===== src/rtl/pipe_rate_pwr_ctrl.sv =====
// PIPE rate / power-state sequencer.
// Accepts one LTSSM request at a time and applies the Rate/PCLKRate change
// first, then the PowerDown change. Each phase runs the PHY handshake and
// waits for PhyStatus on every masked lane. The requester gets a one-cycle
// done pulse on success, or a one-cycle timeout_err pulse if a wait stalls.
module pipe_rate_pwr_ctrl #(
  parameter int          LANESNUMBER    = 16,
  parameter int          TIMEOUT_CYCLES = 4096,
  parameter logic [3:0]  RESET_PD       = 4'h2
) (
  input  logic                     CLK,
  input  logic                     rst_n,
  input  logic                     req_valid,
  output logic                     req_ready,
  input  logic [3:0]               req_rate,
  input  logic [4:0]               req_pclkrate,
  input  logic [3:0]               req_powerdown,
  input  logic [LANESNUMBER-1:0]   active_lanes,
  output logic                     done,
  output logic                     timeout_err,
  output logic [3:0]               Rate,
  output logic [4:0]               PCLKRate,
  output logic [4*LANESNUMBER-1:0] PowerDown,
  output logic                     PclkChangeAck,
  input  logic                     PclkChangeOk,
  input  logic [LANESNUMBER-1:0]   PhyStatus
);

  localparam int             CW       = $clog2(TIMEOUT_CYCLES + 1);
  localparam logic [CW-1:0]  CNT_LAST = CW'(TIMEOUT_CYCLES - 1);

  // S_DECIDE compares the latched request against what is currently driven.
  typedef enum logic [2:0] {
    S_IDLE,
    S_DECIDE,
    S_APPLY_RATE,
    S_WAIT_OK,
    S_APPLY_PD,
    S_WAIT_STATUS,
    S_COMPLETE
  } state_t;

  state_t                  r_state,      w_state_next;
  logic [3:0]              r_req_rate,   w_req_rate_next;
  logic [4:0]              r_req_pclk,   w_req_pclk_next;
  logic [3:0]              r_req_pd,     w_req_pd_next;
  logic [LANESNUMBER-1:0]  r_mask,       w_mask_next;
  logic                    r_pd_pending, w_pd_pending_next;
  logic [LANESNUMBER-1:0]  r_sticky,     w_sticky_next;
  logic [CW-1:0]           r_cnt,        w_cnt_next;
  logic [3:0]              r_rate,       w_rate_next;
  logic [4:0]              r_pclkrate,   w_pclkrate_next;
  logic [3:0]              r_pd,         w_pd_next;
  logic                    r_ack,        w_ack_next;
  logic                    r_done,       w_done_next;
  logic                    r_timeout,    w_timeout_next;

  logic [LANESNUMBER-1:0]  w_phy_masked;
  logic                    w_all_seen;
  logic                    w_cnt_last;

  // A lane that reports in the same cycle as the check still counts.
  assign w_phy_masked = PhyStatus & r_mask;
  assign w_all_seen   = ((r_sticky | w_phy_masked) == r_mask);
  assign w_cnt_last   = (r_cnt == CNT_LAST);

  // State and output registers; reset drops everything to the idle P1 state at once.
  always_ff @(posedge CLK or negedge rst_n) begin
    if (!rst_n) begin
      r_state      <= S_IDLE;
      r_req_rate   <= '0;
      r_req_pclk   <= '0;
      r_req_pd     <= '0;
      r_mask       <= '0;
      r_pd_pending <= 1'b0;
      r_sticky     <= '0;
      r_cnt        <= '0;
      r_rate       <= '0;
      r_pclkrate   <= '0;
      r_pd         <= RESET_PD;
      r_ack        <= 1'b0;
      r_done       <= 1'b0;
      r_timeout    <= 1'b0;
    end else begin
      r_state      <= w_state_next;
      r_req_rate   <= w_req_rate_next;
      r_req_pclk   <= w_req_pclk_next;
      r_req_pd     <= w_req_pd_next;
      r_mask       <= w_mask_next;
      r_pd_pending <= w_pd_pending_next;
      r_sticky     <= w_sticky_next;
      r_cnt        <= w_cnt_next;
      r_rate       <= w_rate_next;
      r_pclkrate   <= w_pclkrate_next;
      r_pd         <= w_pd_next;
      r_ack        <= w_ack_next;
      r_done       <= w_done_next;
      r_timeout    <= w_timeout_next;
    end
  end

  // Next-state and next-output logic; PIPE controls change on entry to the APPLY states.
  always_comb begin
    w_state_next      = r_state;
    w_req_rate_next   = r_req_rate;
    w_req_pclk_next   = r_req_pclk;
    w_req_pd_next     = r_req_pd;
    w_mask_next       = r_mask;
    w_pd_pending_next = r_pd_pending;
    w_sticky_next     = r_sticky;
    w_cnt_next        = r_cnt;
    w_rate_next       = r_rate;
    w_pclkrate_next   = r_pclkrate;
    w_pd_next         = r_pd;
    w_ack_next        = r_ack;
    w_done_next       = 1'b0;
    w_timeout_next    = 1'b0;

    case (r_state)
      S_IDLE: begin
        if (req_valid) begin
          w_req_rate_next = req_rate;
          w_req_pclk_next = req_pclkrate;
          w_req_pd_next   = req_powerdown;
          w_mask_next     = active_lanes;
          w_state_next    = S_DECIDE;
        end
      end

      S_DECIDE: begin
        if (r_mask == '0) begin
          // Nothing to collect from, so the PIPE outputs are left alone.
          w_done_next  = 1'b1;
          w_state_next = S_IDLE;
        end else if ((r_req_rate != r_rate) || (r_req_pclk != r_pclkrate)) begin
          w_rate_next       = r_req_rate;
          w_pclkrate_next   = r_req_pclk;
          w_pd_pending_next = (r_req_pd != r_pd);
          w_state_next      = S_APPLY_RATE;
        end else if (r_req_pd != r_pd) begin
          w_pd_next         = r_req_pd;
          w_pd_pending_next = 1'b0;
          w_state_next      = S_APPLY_PD;
        end else begin
          w_done_next  = 1'b1;
          w_state_next = S_IDLE;
        end
      end

      S_APPLY_RATE: begin
        w_sticky_next = '0;
        w_cnt_next    = '0;
        w_state_next  = S_WAIT_OK;
      end

      S_WAIT_OK: begin
        if (PclkChangeOk) begin
          // Early PhyStatus seen while waiting for Ok must not be counted.
          w_ack_next    = 1'b1;
          w_sticky_next = '0;
          w_cnt_next    = '0;
          w_state_next  = S_WAIT_STATUS;
        end else if (w_cnt_last) begin
          w_timeout_next = 1'b1;
          w_ack_next     = 1'b0;
          w_state_next   = S_IDLE;
        end else begin
          w_cnt_next = r_cnt + CW'(1);
        end
      end

      S_APPLY_PD: begin
        w_sticky_next = '0;
        w_cnt_next    = '0;
        w_state_next  = S_WAIT_STATUS;
      end

      S_WAIT_STATUS: begin
        if (w_all_seen) begin
          // done lines up with the COMPLETE cycle when no PD phase follows.
          w_ack_next   = 1'b0;
          w_done_next  = !r_pd_pending;
          w_state_next = S_COMPLETE;
        end else if (w_cnt_last) begin
          w_timeout_next = 1'b1;
          w_ack_next     = 1'b0;
          w_state_next   = S_IDLE;
        end else begin
          w_sticky_next = r_sticky | w_phy_masked;
          w_cnt_next    = r_cnt + CW'(1);
        end
      end

      S_COMPLETE: begin
        w_ack_next = 1'b0;
        if (r_pd_pending) begin
          w_pd_next         = r_req_pd;
          w_pd_pending_next = 1'b0;
          w_state_next      = S_APPLY_PD;
        end else begin
          w_state_next = S_IDLE;
        end
      end

      default: begin
        w_state_next = S_IDLE;
      end
    endcase
  end

  assign req_ready     = (r_state == S_IDLE);
  assign done          = r_done;
  assign timeout_err   = r_timeout;
  assign Rate          = r_rate;
  assign PCLKRate      = r_pclkrate;
  assign PclkChangeAck = r_ack;

  // Every lane carries the same PowerDown code.
  generate
    for (genvar gi = 0; gi < LANESNUMBER; gi++) begin : g_pd_lane
      assign PowerDown[gi*4 +: 4] = r_pd;
    end
  endgenerate

endmodule

===== config.mk =====
export PLATFORM = ihp-sg13g2
export DESIGN_NAME = pipe_rate_pwr_ctrl
export DESIGN_NICKNAME = d
export VERILOG_FILES = /design/src/rtl/pipe_rate_pwr_ctrl.sv
export SDC_FILE = /design/constraint.sdc
export NUM_CORES = 1
export LEC_CHECK = 0
export ABC_CLOCK_PERIOD_IN_PS = 1700
export BUFFER_PORTS_ARGS = -buffer_cell sg13g2_buf_2
export CAP_MARGIN = 30
export CORE_AREA = 24 24 176 179
export DETAILED_ROUTE_END_ITERATION = 12
export DIE_AREA = 0 0 200 203
export GPL_ROUTABILITY_DRIVEN = 0
export HOLD_SLACK_MARGIN = 0.12
export SYNTH_ARGS = -nofsm -noshare
export SYNTH_HDL_FRONTEND = slang
export SYNTH_SLANG_ARGS = --single-unit
export TNS_END_PERCENT = 10

===== constraint.sdc =====
create_clock -name CLK -period 1.7 [get_ports CLK]
set_input_delay 0.085 -clock CLK [delete_from_list [all_inputs] [get_ports CLK]]
set_output_delay 0.085 -clock CLK [all_outputs]
set_load 0.01 [all_outputs]

==> flow_metrics.env, run 1 <==
export IMPL_status="complete, but fails checks"
export IMPL_failed_checks="fanout limit"
export IMPL_worst_slew_pin_slew_ns=0.3624
export IMPL_switching_power_mw=2.580
export IMPL_max_freq_mhz=664.0
export IMPL_power_density_nw_per_um2=873.2
export IMPL_netlist_area_um2=7913
export IMPL_drv_fanout=1
export IMPL_p_int_mw=6.396
export IMPL_overflow=0
export IMPL_drive_gt1_share_pct=26.41
export IMPL_hold_viol=0
export IMPL_power_frac_seq_pct=44.6
export IMPL_clkSinkCount=78
export IMPL_antenna_left=0
export IMPL_p_comb_share_pct=33.0
export IMPL_cts_buffers=17
export IMPL_synth_area_top_cells="dfrbpq_1, mux2_1, buf_1"
export IMPL_worstPathRequired_ns=1.86
export IMPL_core_area_um2=22930
export IMPL_start_kind="flip-flop"
export IMPL_drc=0
export IMPL_yosys_area_top_type="dfrbpq_1"
export IMPL_ys_warn_count=1
export IMPL_routedWlPerCell_um=30.35
export IMPL_cts_tree="built"
export IMPL_fin_skew_ns=0.003778
export IMPL_n_tap_cell=0
export IMPL_cts_root_buf="buf_8"
export IMPL_finalSetupViolCount=0
export IMPL_leakage_nw=875.2
export IMPL_drt_wl_total_um=18850
export IMPL_final_cell_mix="buf_2, dfrbpq_1, dlygate4sd3_1, buf_1, mux2_1"
export IMPL_grt_pass1_vias=4127
export IMPL_clock_latency_ns=0.29
export IMPL_ys_flop_type="dfrbpq_1"
export IMPL_vias=3841
export IMPL_firstDrtPassIters=4
export IMPL_ios=126
export IMPL_worstPathArrival_ns=1.67
export IMPL_htreeDepth=4
export IMPL_clkSlewWorstSetupHoldPaths_ns=0.03
export IMPL_finalCriticalPeriod_ns=1.506
export IMPL_grt_max_degree=17
export IMPL_vias_per_cell=6.185
export IMPL_ys_types=32
export IMPL_tns_ns=0
export IMPL_start_util_pct=34.50
export IMPL_syn_nets=509
export IMPL_final_common_cell="buf_2"
export IMPL_design_area_um2=10280
export IMPL_port_buffers=125
export IMPL_synth_top_cell_area_share_pct=48.30
export IMPL_syn2layout_area_growth_pct=29.92
export IMPL_ys_seq_elements=78
export IMPL_seq_area_frac_synth_pct=48.30
export IMPL_cap_violations=0
export IMPL_min_path_type="primary input to flip-flop"
export IMPL_rsz0062_at_grt="no"
export IMPL_hold_ws_ns=0.1679
export IMPL_nets=670
export IMPL_die_y_um=203
export IMPL_setup_slack_ns=0.1941
export IMPL_cts_setup_buffers=0
export IMPL_fp_dieArea_um2=40600
export IMPL_drt_iter0_drc=178
export IMPL_dpl_hpwl_um=14790
export IMPL_slew_headroom_pct=85.55
export IMPL_num_rows=40
export IMPL_grt_pass1_wl_um=29020
export IMPL_grt_antenna_before_repair=0
export IMPL_track_usage_pct=6.236
export IMPL_clockBufferDepth=2
export IMPL_placed_area_um2=8753
export IMPL_p_sw_share_pct=28.74
export IMPL_post_place_ws_ns=0.1945
export IMPL_cp_end_kind="flip-flop"
export IMPL_period_share_pct=88.58
export IMPL_max_vdd_ir_drop_uv=5668
export IMPL_crit_type="flip-flop to flip-flop"
export IMPL_avgSynthCellArea_um2=17.20
export IMPL_slew_violations=0
export IMPL_cp_max_fo=7
export IMPL_die_w_um=200
export IMPL_antenna_diode_count=0
export IMPL_p_clk_share_pct=22.4
export IMPL_syn_inst=460
## metrics by stage
step	util, %	instances	power, mW
after floorplan	-	460	5.954
after global placement	38.16	555	6.835
after detailed placement	38.16	555	6.916
after CTS	44.83	621	9.024
after global routing	44.83	621	9.468
final	44.83	621	8.977
## per-layer routing
layer   track usage (%)  wire length, µm  up-vias
Metal1                -                -     1969
Metal2            15.26             9821     1776
Metal5                0                0        -
Metal3            9.925             8526       96
Metal4           0.3002              502        0
## power by group through the flow
stage	logic [mW]	registers [mW]	clock network [mW]
2_1_floorplan	2.08	3.88	0
3_3_place_gp	2.83	4.00	0
3_5_place_dp	2.89	4.03	0
4_1_cts	2.98	4.01	2.04
5_1_grt	3.27	4.09	2.11
6_report	2.96	4.01	2.01
## synthesized netlist by cell type (2+ instances only)
cell	n
nor3_2	2
or2_1	2
buf_4	5
nand2_1	15
and2_1	8
nor2_2	3
nand2b_1	7
nor2b_1	22
xnor2_1	5
nor4_2	5
mux2_1	42
nor4_1	6
nor3_1	3
xor2_1	9
a22oi_1	15
nand3_1	8
buf_2	12
nand4_1	25
buf_1	66
inv_1	14
a221oi_1	17
nand3b_1	3
a21oi_1	21
nand2_2	3
o21ai_1	17
nor2_1	24
dfrbpq_1	78
a21o_1	18
buf_8	2
## what timing repair did
action,4_1_cts,5_1_grt
gates resized for setup,0,0
hold endpoints to repair,51,0
hold buffers,47,0
## state kept, by name, indices dropped and copies added, names as in the netlist
register and flops:
PclkChangeAck 1, r_pd 4, r_pd_pending 1, r_mask 16, Rate 4, r_req_pd 4
r_req_rate 4, r_sticky 16, PCLKRate 5, done 1, r_cnt 13, r_req_pclk 5
r_state 3, timeout_err 1
## area by class of cell
| cell class | instances | area [µm²] |
|---|---|---|
| repair buffers | 227 | 2315 |
| multi-input cells | 283 | 3308 |
| flip-flops and latches | 78 | 3821 |
| clock buffers | 17 | 749.3 |
| fillers | 1323 | 12650 |
| clock inverters | 2 | 10.89 |
| inverters | 14 | 76.20 |
## worst paths after layout
kind,start,to,slack [ns],cells after the start
max,r_mask[10]$_DFFE_PN0P_,r_cnt[11]$_DFFE_PN0P_,0.19,7
min,req_valid,r_state[0]$_DFFE_PN0P_,0.17,6
max reg2reg,r_mask[10]$_DFFE_PN0P_,r_cnt[11]$_DFFE_PN0P_,0.19,7
min reg2reg,r_cnt[6]$_DFFE_PN0P_,r_cnt[6]$_DFFE_PN0P_,0.30,2
max in group asynchronous,rst_n,r_req_pd[0]$_DFFE_PN0P_,0.77,4
min in group asynchronous,rst_n,r_mask[13]$_DFFE_PN0P_,0.39,2
## critical path, cell delays in order, from the launching register on
cell	delay [ns]
dfrbpq_1	0.24
nor2b_1	0.08
nor4_2	0.18
nand4_1	0.20
or4_1	0.26
and2_1	0.17
buf_2	0.15
a22oi_1	0.10
## kinds of logic (layout without fill, tap and decap cells)
| logic type | Yosys count | in the layout | synth area share, % |
|---|---|---|---|
| muxes | 42 | 42 | 9.632 |
| xor gates and xnor gates | 14 | 14 | 2.568 |
| DFF | 78 | 78 | 48.30 |
| buffers and inverters | 99 | 260 | 9.907 |
| AOI/OAI and AO/OA | 88 | 88 | 12.42 |
| and+or+nand+nor | 139 | 139 | 17.18 |
(Power assumes the default switching activity.)
==> inputs of run 2 (changes only) <==
Settings changed: ABC_CLOCK_PERIOD_IN_PS 1700 to 1900.
Clock period 1.7 ns to 1.9 ns, I/O delays scaled along.
==> run 2 against run 1 <==
  * The run still ends with fanout limit unresolved
  * Largest cell class unchanged
  * First-iteration DRC count rose by 14%
  * Count of clock-buffer cells in the layout did not move
  * Power fell by 11%
==> flow_metrics.env, run 2 (synthesis gave the netlist of run 1 again) <==
export IMPL_period_share_pct=83.64
export IMPL_die_w_um=200
export IMPL_tns_ns=0
export IMPL_multi_input_comb_area_um2=3308
export IMPL_n_tap_cell=0
export IMPL_ctsResizeCount=0
export IMPL_final_common_cell="buf_2"
export IMPL_htreeDepth=4
export IMPL_rsz0062_at_grt="no"
export IMPL_p_sw_share_pct=28.61
export IMPL_drv_fanout=1
export IMPL_cp_cell_sequence="nor2b_1 -> nor4_2 -> nand4_1 -> or4_1 -> and2_1 -> buf_1 -> a22oi_1"
export IMPL_grt_pass1_vias=4012
export IMPL_reg_top3="r_mask (16), r_sticky (16), r_cnt (13)"
export IMPL_fp_dieArea_um2=40600
export IMPL_fin_util_pct=44.72
export IMPL_switching_power_mw=2.296
export IMPL_cp_end_kind="flip-flop"
export IMPL_status="complete, but fails checks"
export IMPL_routedWlPerCell_um=31.14
export IMPL_grt_antenna_before_repair=0
export IMPL_power_frac_seq_pct=44.5
export IMPL_drive_gt1_share_pct=26.67
export IMPL_ios=126
export IMPL_failed_checks="fanout limit"
export IMPL_port_buffers=125
export IMPL_hold_viol=0
export IMPL_clock_latency_ns=0.29
export IMPL_drt_wl_total_um=19150
export IMPL_nets=664
export IMPL_clockBufferDepth=2
export IMPL_slew_violations=0
export IMPL_crit_slowest_cell="or4_1"
export IMPL_antenna_diode_count=0
export IMPL_max_freq_mhz=629.2
export IMPL_clkSlewWorstSetupHoldPaths_ns=0.03
export IMPL_worst_slew_pin_slew_ns=0.3249
export IMPL_die_y_um=203
export IMPL_final_cell_mix="buf_2, dfrbpq_1, dlygate4sd3_1"
export IMPL_finalCriticalPeriod_ns=1.589
export IMPL_core_area_um2=22930
export IMPL_finalSetupViolCount=0
export IMPL_fin_skew_ns=0.007588
export IMPL_syn2layout_area_growth_pct=29.63
export IMPL_drt_iter0_drc=203
export IMPL_cts_buffers=17
export IMPL_min_path_type="primary input to flip-flop"
export IMPL_cp_max_fo=8
export IMPL_grt_max_degree=17
export IMPL_overflow=0
export IMPL_p_comb_share_pct=33.3
export IMPL_vias_per_cell=6.358
export IMPL_seq_area_um2=3821
export IMPL_crit_path_max_incr_delay_ns=0.30
export IMPL_crit_type="flip-flop to flip-flop"
export IMPL_dpl_hpwl_um=15060
export IMPL_cts_root_buf="buf_8"
export IMPL_max_vdd_ir_drop_uv=5454
export IMPL_start_util_pct=34.50
export IMPL_start_kind="flip-flop"
export IMPL_clkSinkCount=78
export IMPL_worstPathArrival_ns=1.75
export IMPL_critical_path_top_delay_family="simple AND/OR/NAND/NOR gates"
export IMPL_cap_violations=0
export IMPL_track_usage_pct=6.195
export IMPL_firstDrtPassIters=4
export IMPL_power_density_nw_per_um2=782.3
export IMPL_vias=3910
export IMPL_drc=0
export IMPL_cts_tree="built"
export IMPL_num_rows=40
export IMPL_grt_pass1_wl_um=28580
export IMPL_path_buf_inv=1
export IMPL_p_clk_share_pct=22.2
export IMPL_slew_headroom_pct=87.04
export IMPL_antenna_left=0
export IMPL_fill_cells=1305
export IMPL_worstPathRequired_ns=2.06
export IMPL_leakage_nw=877.5
export IMPL_p_int_mw=5.727
-- run 2: changes by cell type in the layout (fill, tap and decap cells not counted) --
cell	change
buf_1	-6
buf_2	-2
buf_8	+1
buf_4	+1
-- run 2: through the flow --
stage | power, mW | setup slack (ns) | instance area, µm² | instances | hold WS [ns]
after floorplan | 5.328 | 0.6748 | 7913 | 460 | 0.1920
after global placement | 6.129 | 0.3979 | 8729 | 549 | 0.2856
after detailed placement | 6.197 | 0.3183 | 8729 | 549 | 0.2892
after CTS | 8.059 | 0.3343 | 10260 | 615 | 0.1838
after global routing | 8.435 | 0.1844 | 10260 | 615 | 0.2249
final | 8.023 | 0.3108 | 10260 | 615 | 0.1942
-- run 2: layout make-up --
class / instances / area share, %
Inverter: 14 / 0.7430
Clock buffer: 17 / 7.306
Sequential cell: 78 / 37.25
Timing Repair Buffer: 221 / 22.34
Clock inverter: 2 / 0.1061
Multi-Input combinational cell: 283 / 32.25
-- run 2: timing repair --
| item | CTS | global route |
|---|---|---|
| hold endpoints to repair | 52 | 0 |
| hold buffers | 47 | 0 |
| setup buffers | 0 | 0 |
-- run 2: worst register-to-register path, stage by stage, from the launching register on --
cell and delay [ns]:
dfrbpq_1 0.23, nor2b_1 0.07, nor4_2 0.16, nand4_1 0.25, or4_1 0.30, and2_1 0.16
buf_1 0.19, a22oi_1 0.11
-- run 2: final timing paths --
check	startpoint	to	slack (ns)	cells after the start
setup / recovery	r_mask[8]$_DFFE_PN0P_	r_cnt[11]$_DFFE_PN0P_	0.31	7
hold / removal	req_valid	r_state[0]$_DFFE_PN0P_	0.19	6
setup reg to reg	r_mask[8]$_DFFE_PN0P_	r_cnt[11]$_DFFE_PN0P_	0.31	7
hold reg to reg	r_cnt[6]$_DFFE_PN0P_	r_cnt[6]$_DFFE_PN0P_	0.30	2
max in group asynchronous	rst_n	r_req_pclk[1]$_DFFE_PN0P_	0.91	5
min in group asynchronous	rst_n	r_cnt[9]$_DFFE_PN0P_	0.44	2
-- run 2: power groups by stage --
stage                     combinational (mW)  clock [mW]  sequential [mW]
after floorplan                         1.86           0             3.47
after global placement                  2.57           0             3.56
after detailed placement                2.61           0             3.59
after CTS                               2.69        1.80             3.57
after global routing                    2.93        1.86             3.64
final                                   2.67        1.78             3.57
-- run 2: layer usage --
metal | track usage, % | wire (µm)
Metal5 | 0 | 3
Metal4 | 0.3967 | 924
Metal3 | 9.874 | 8555
Metal2 | 15.04 | 9666
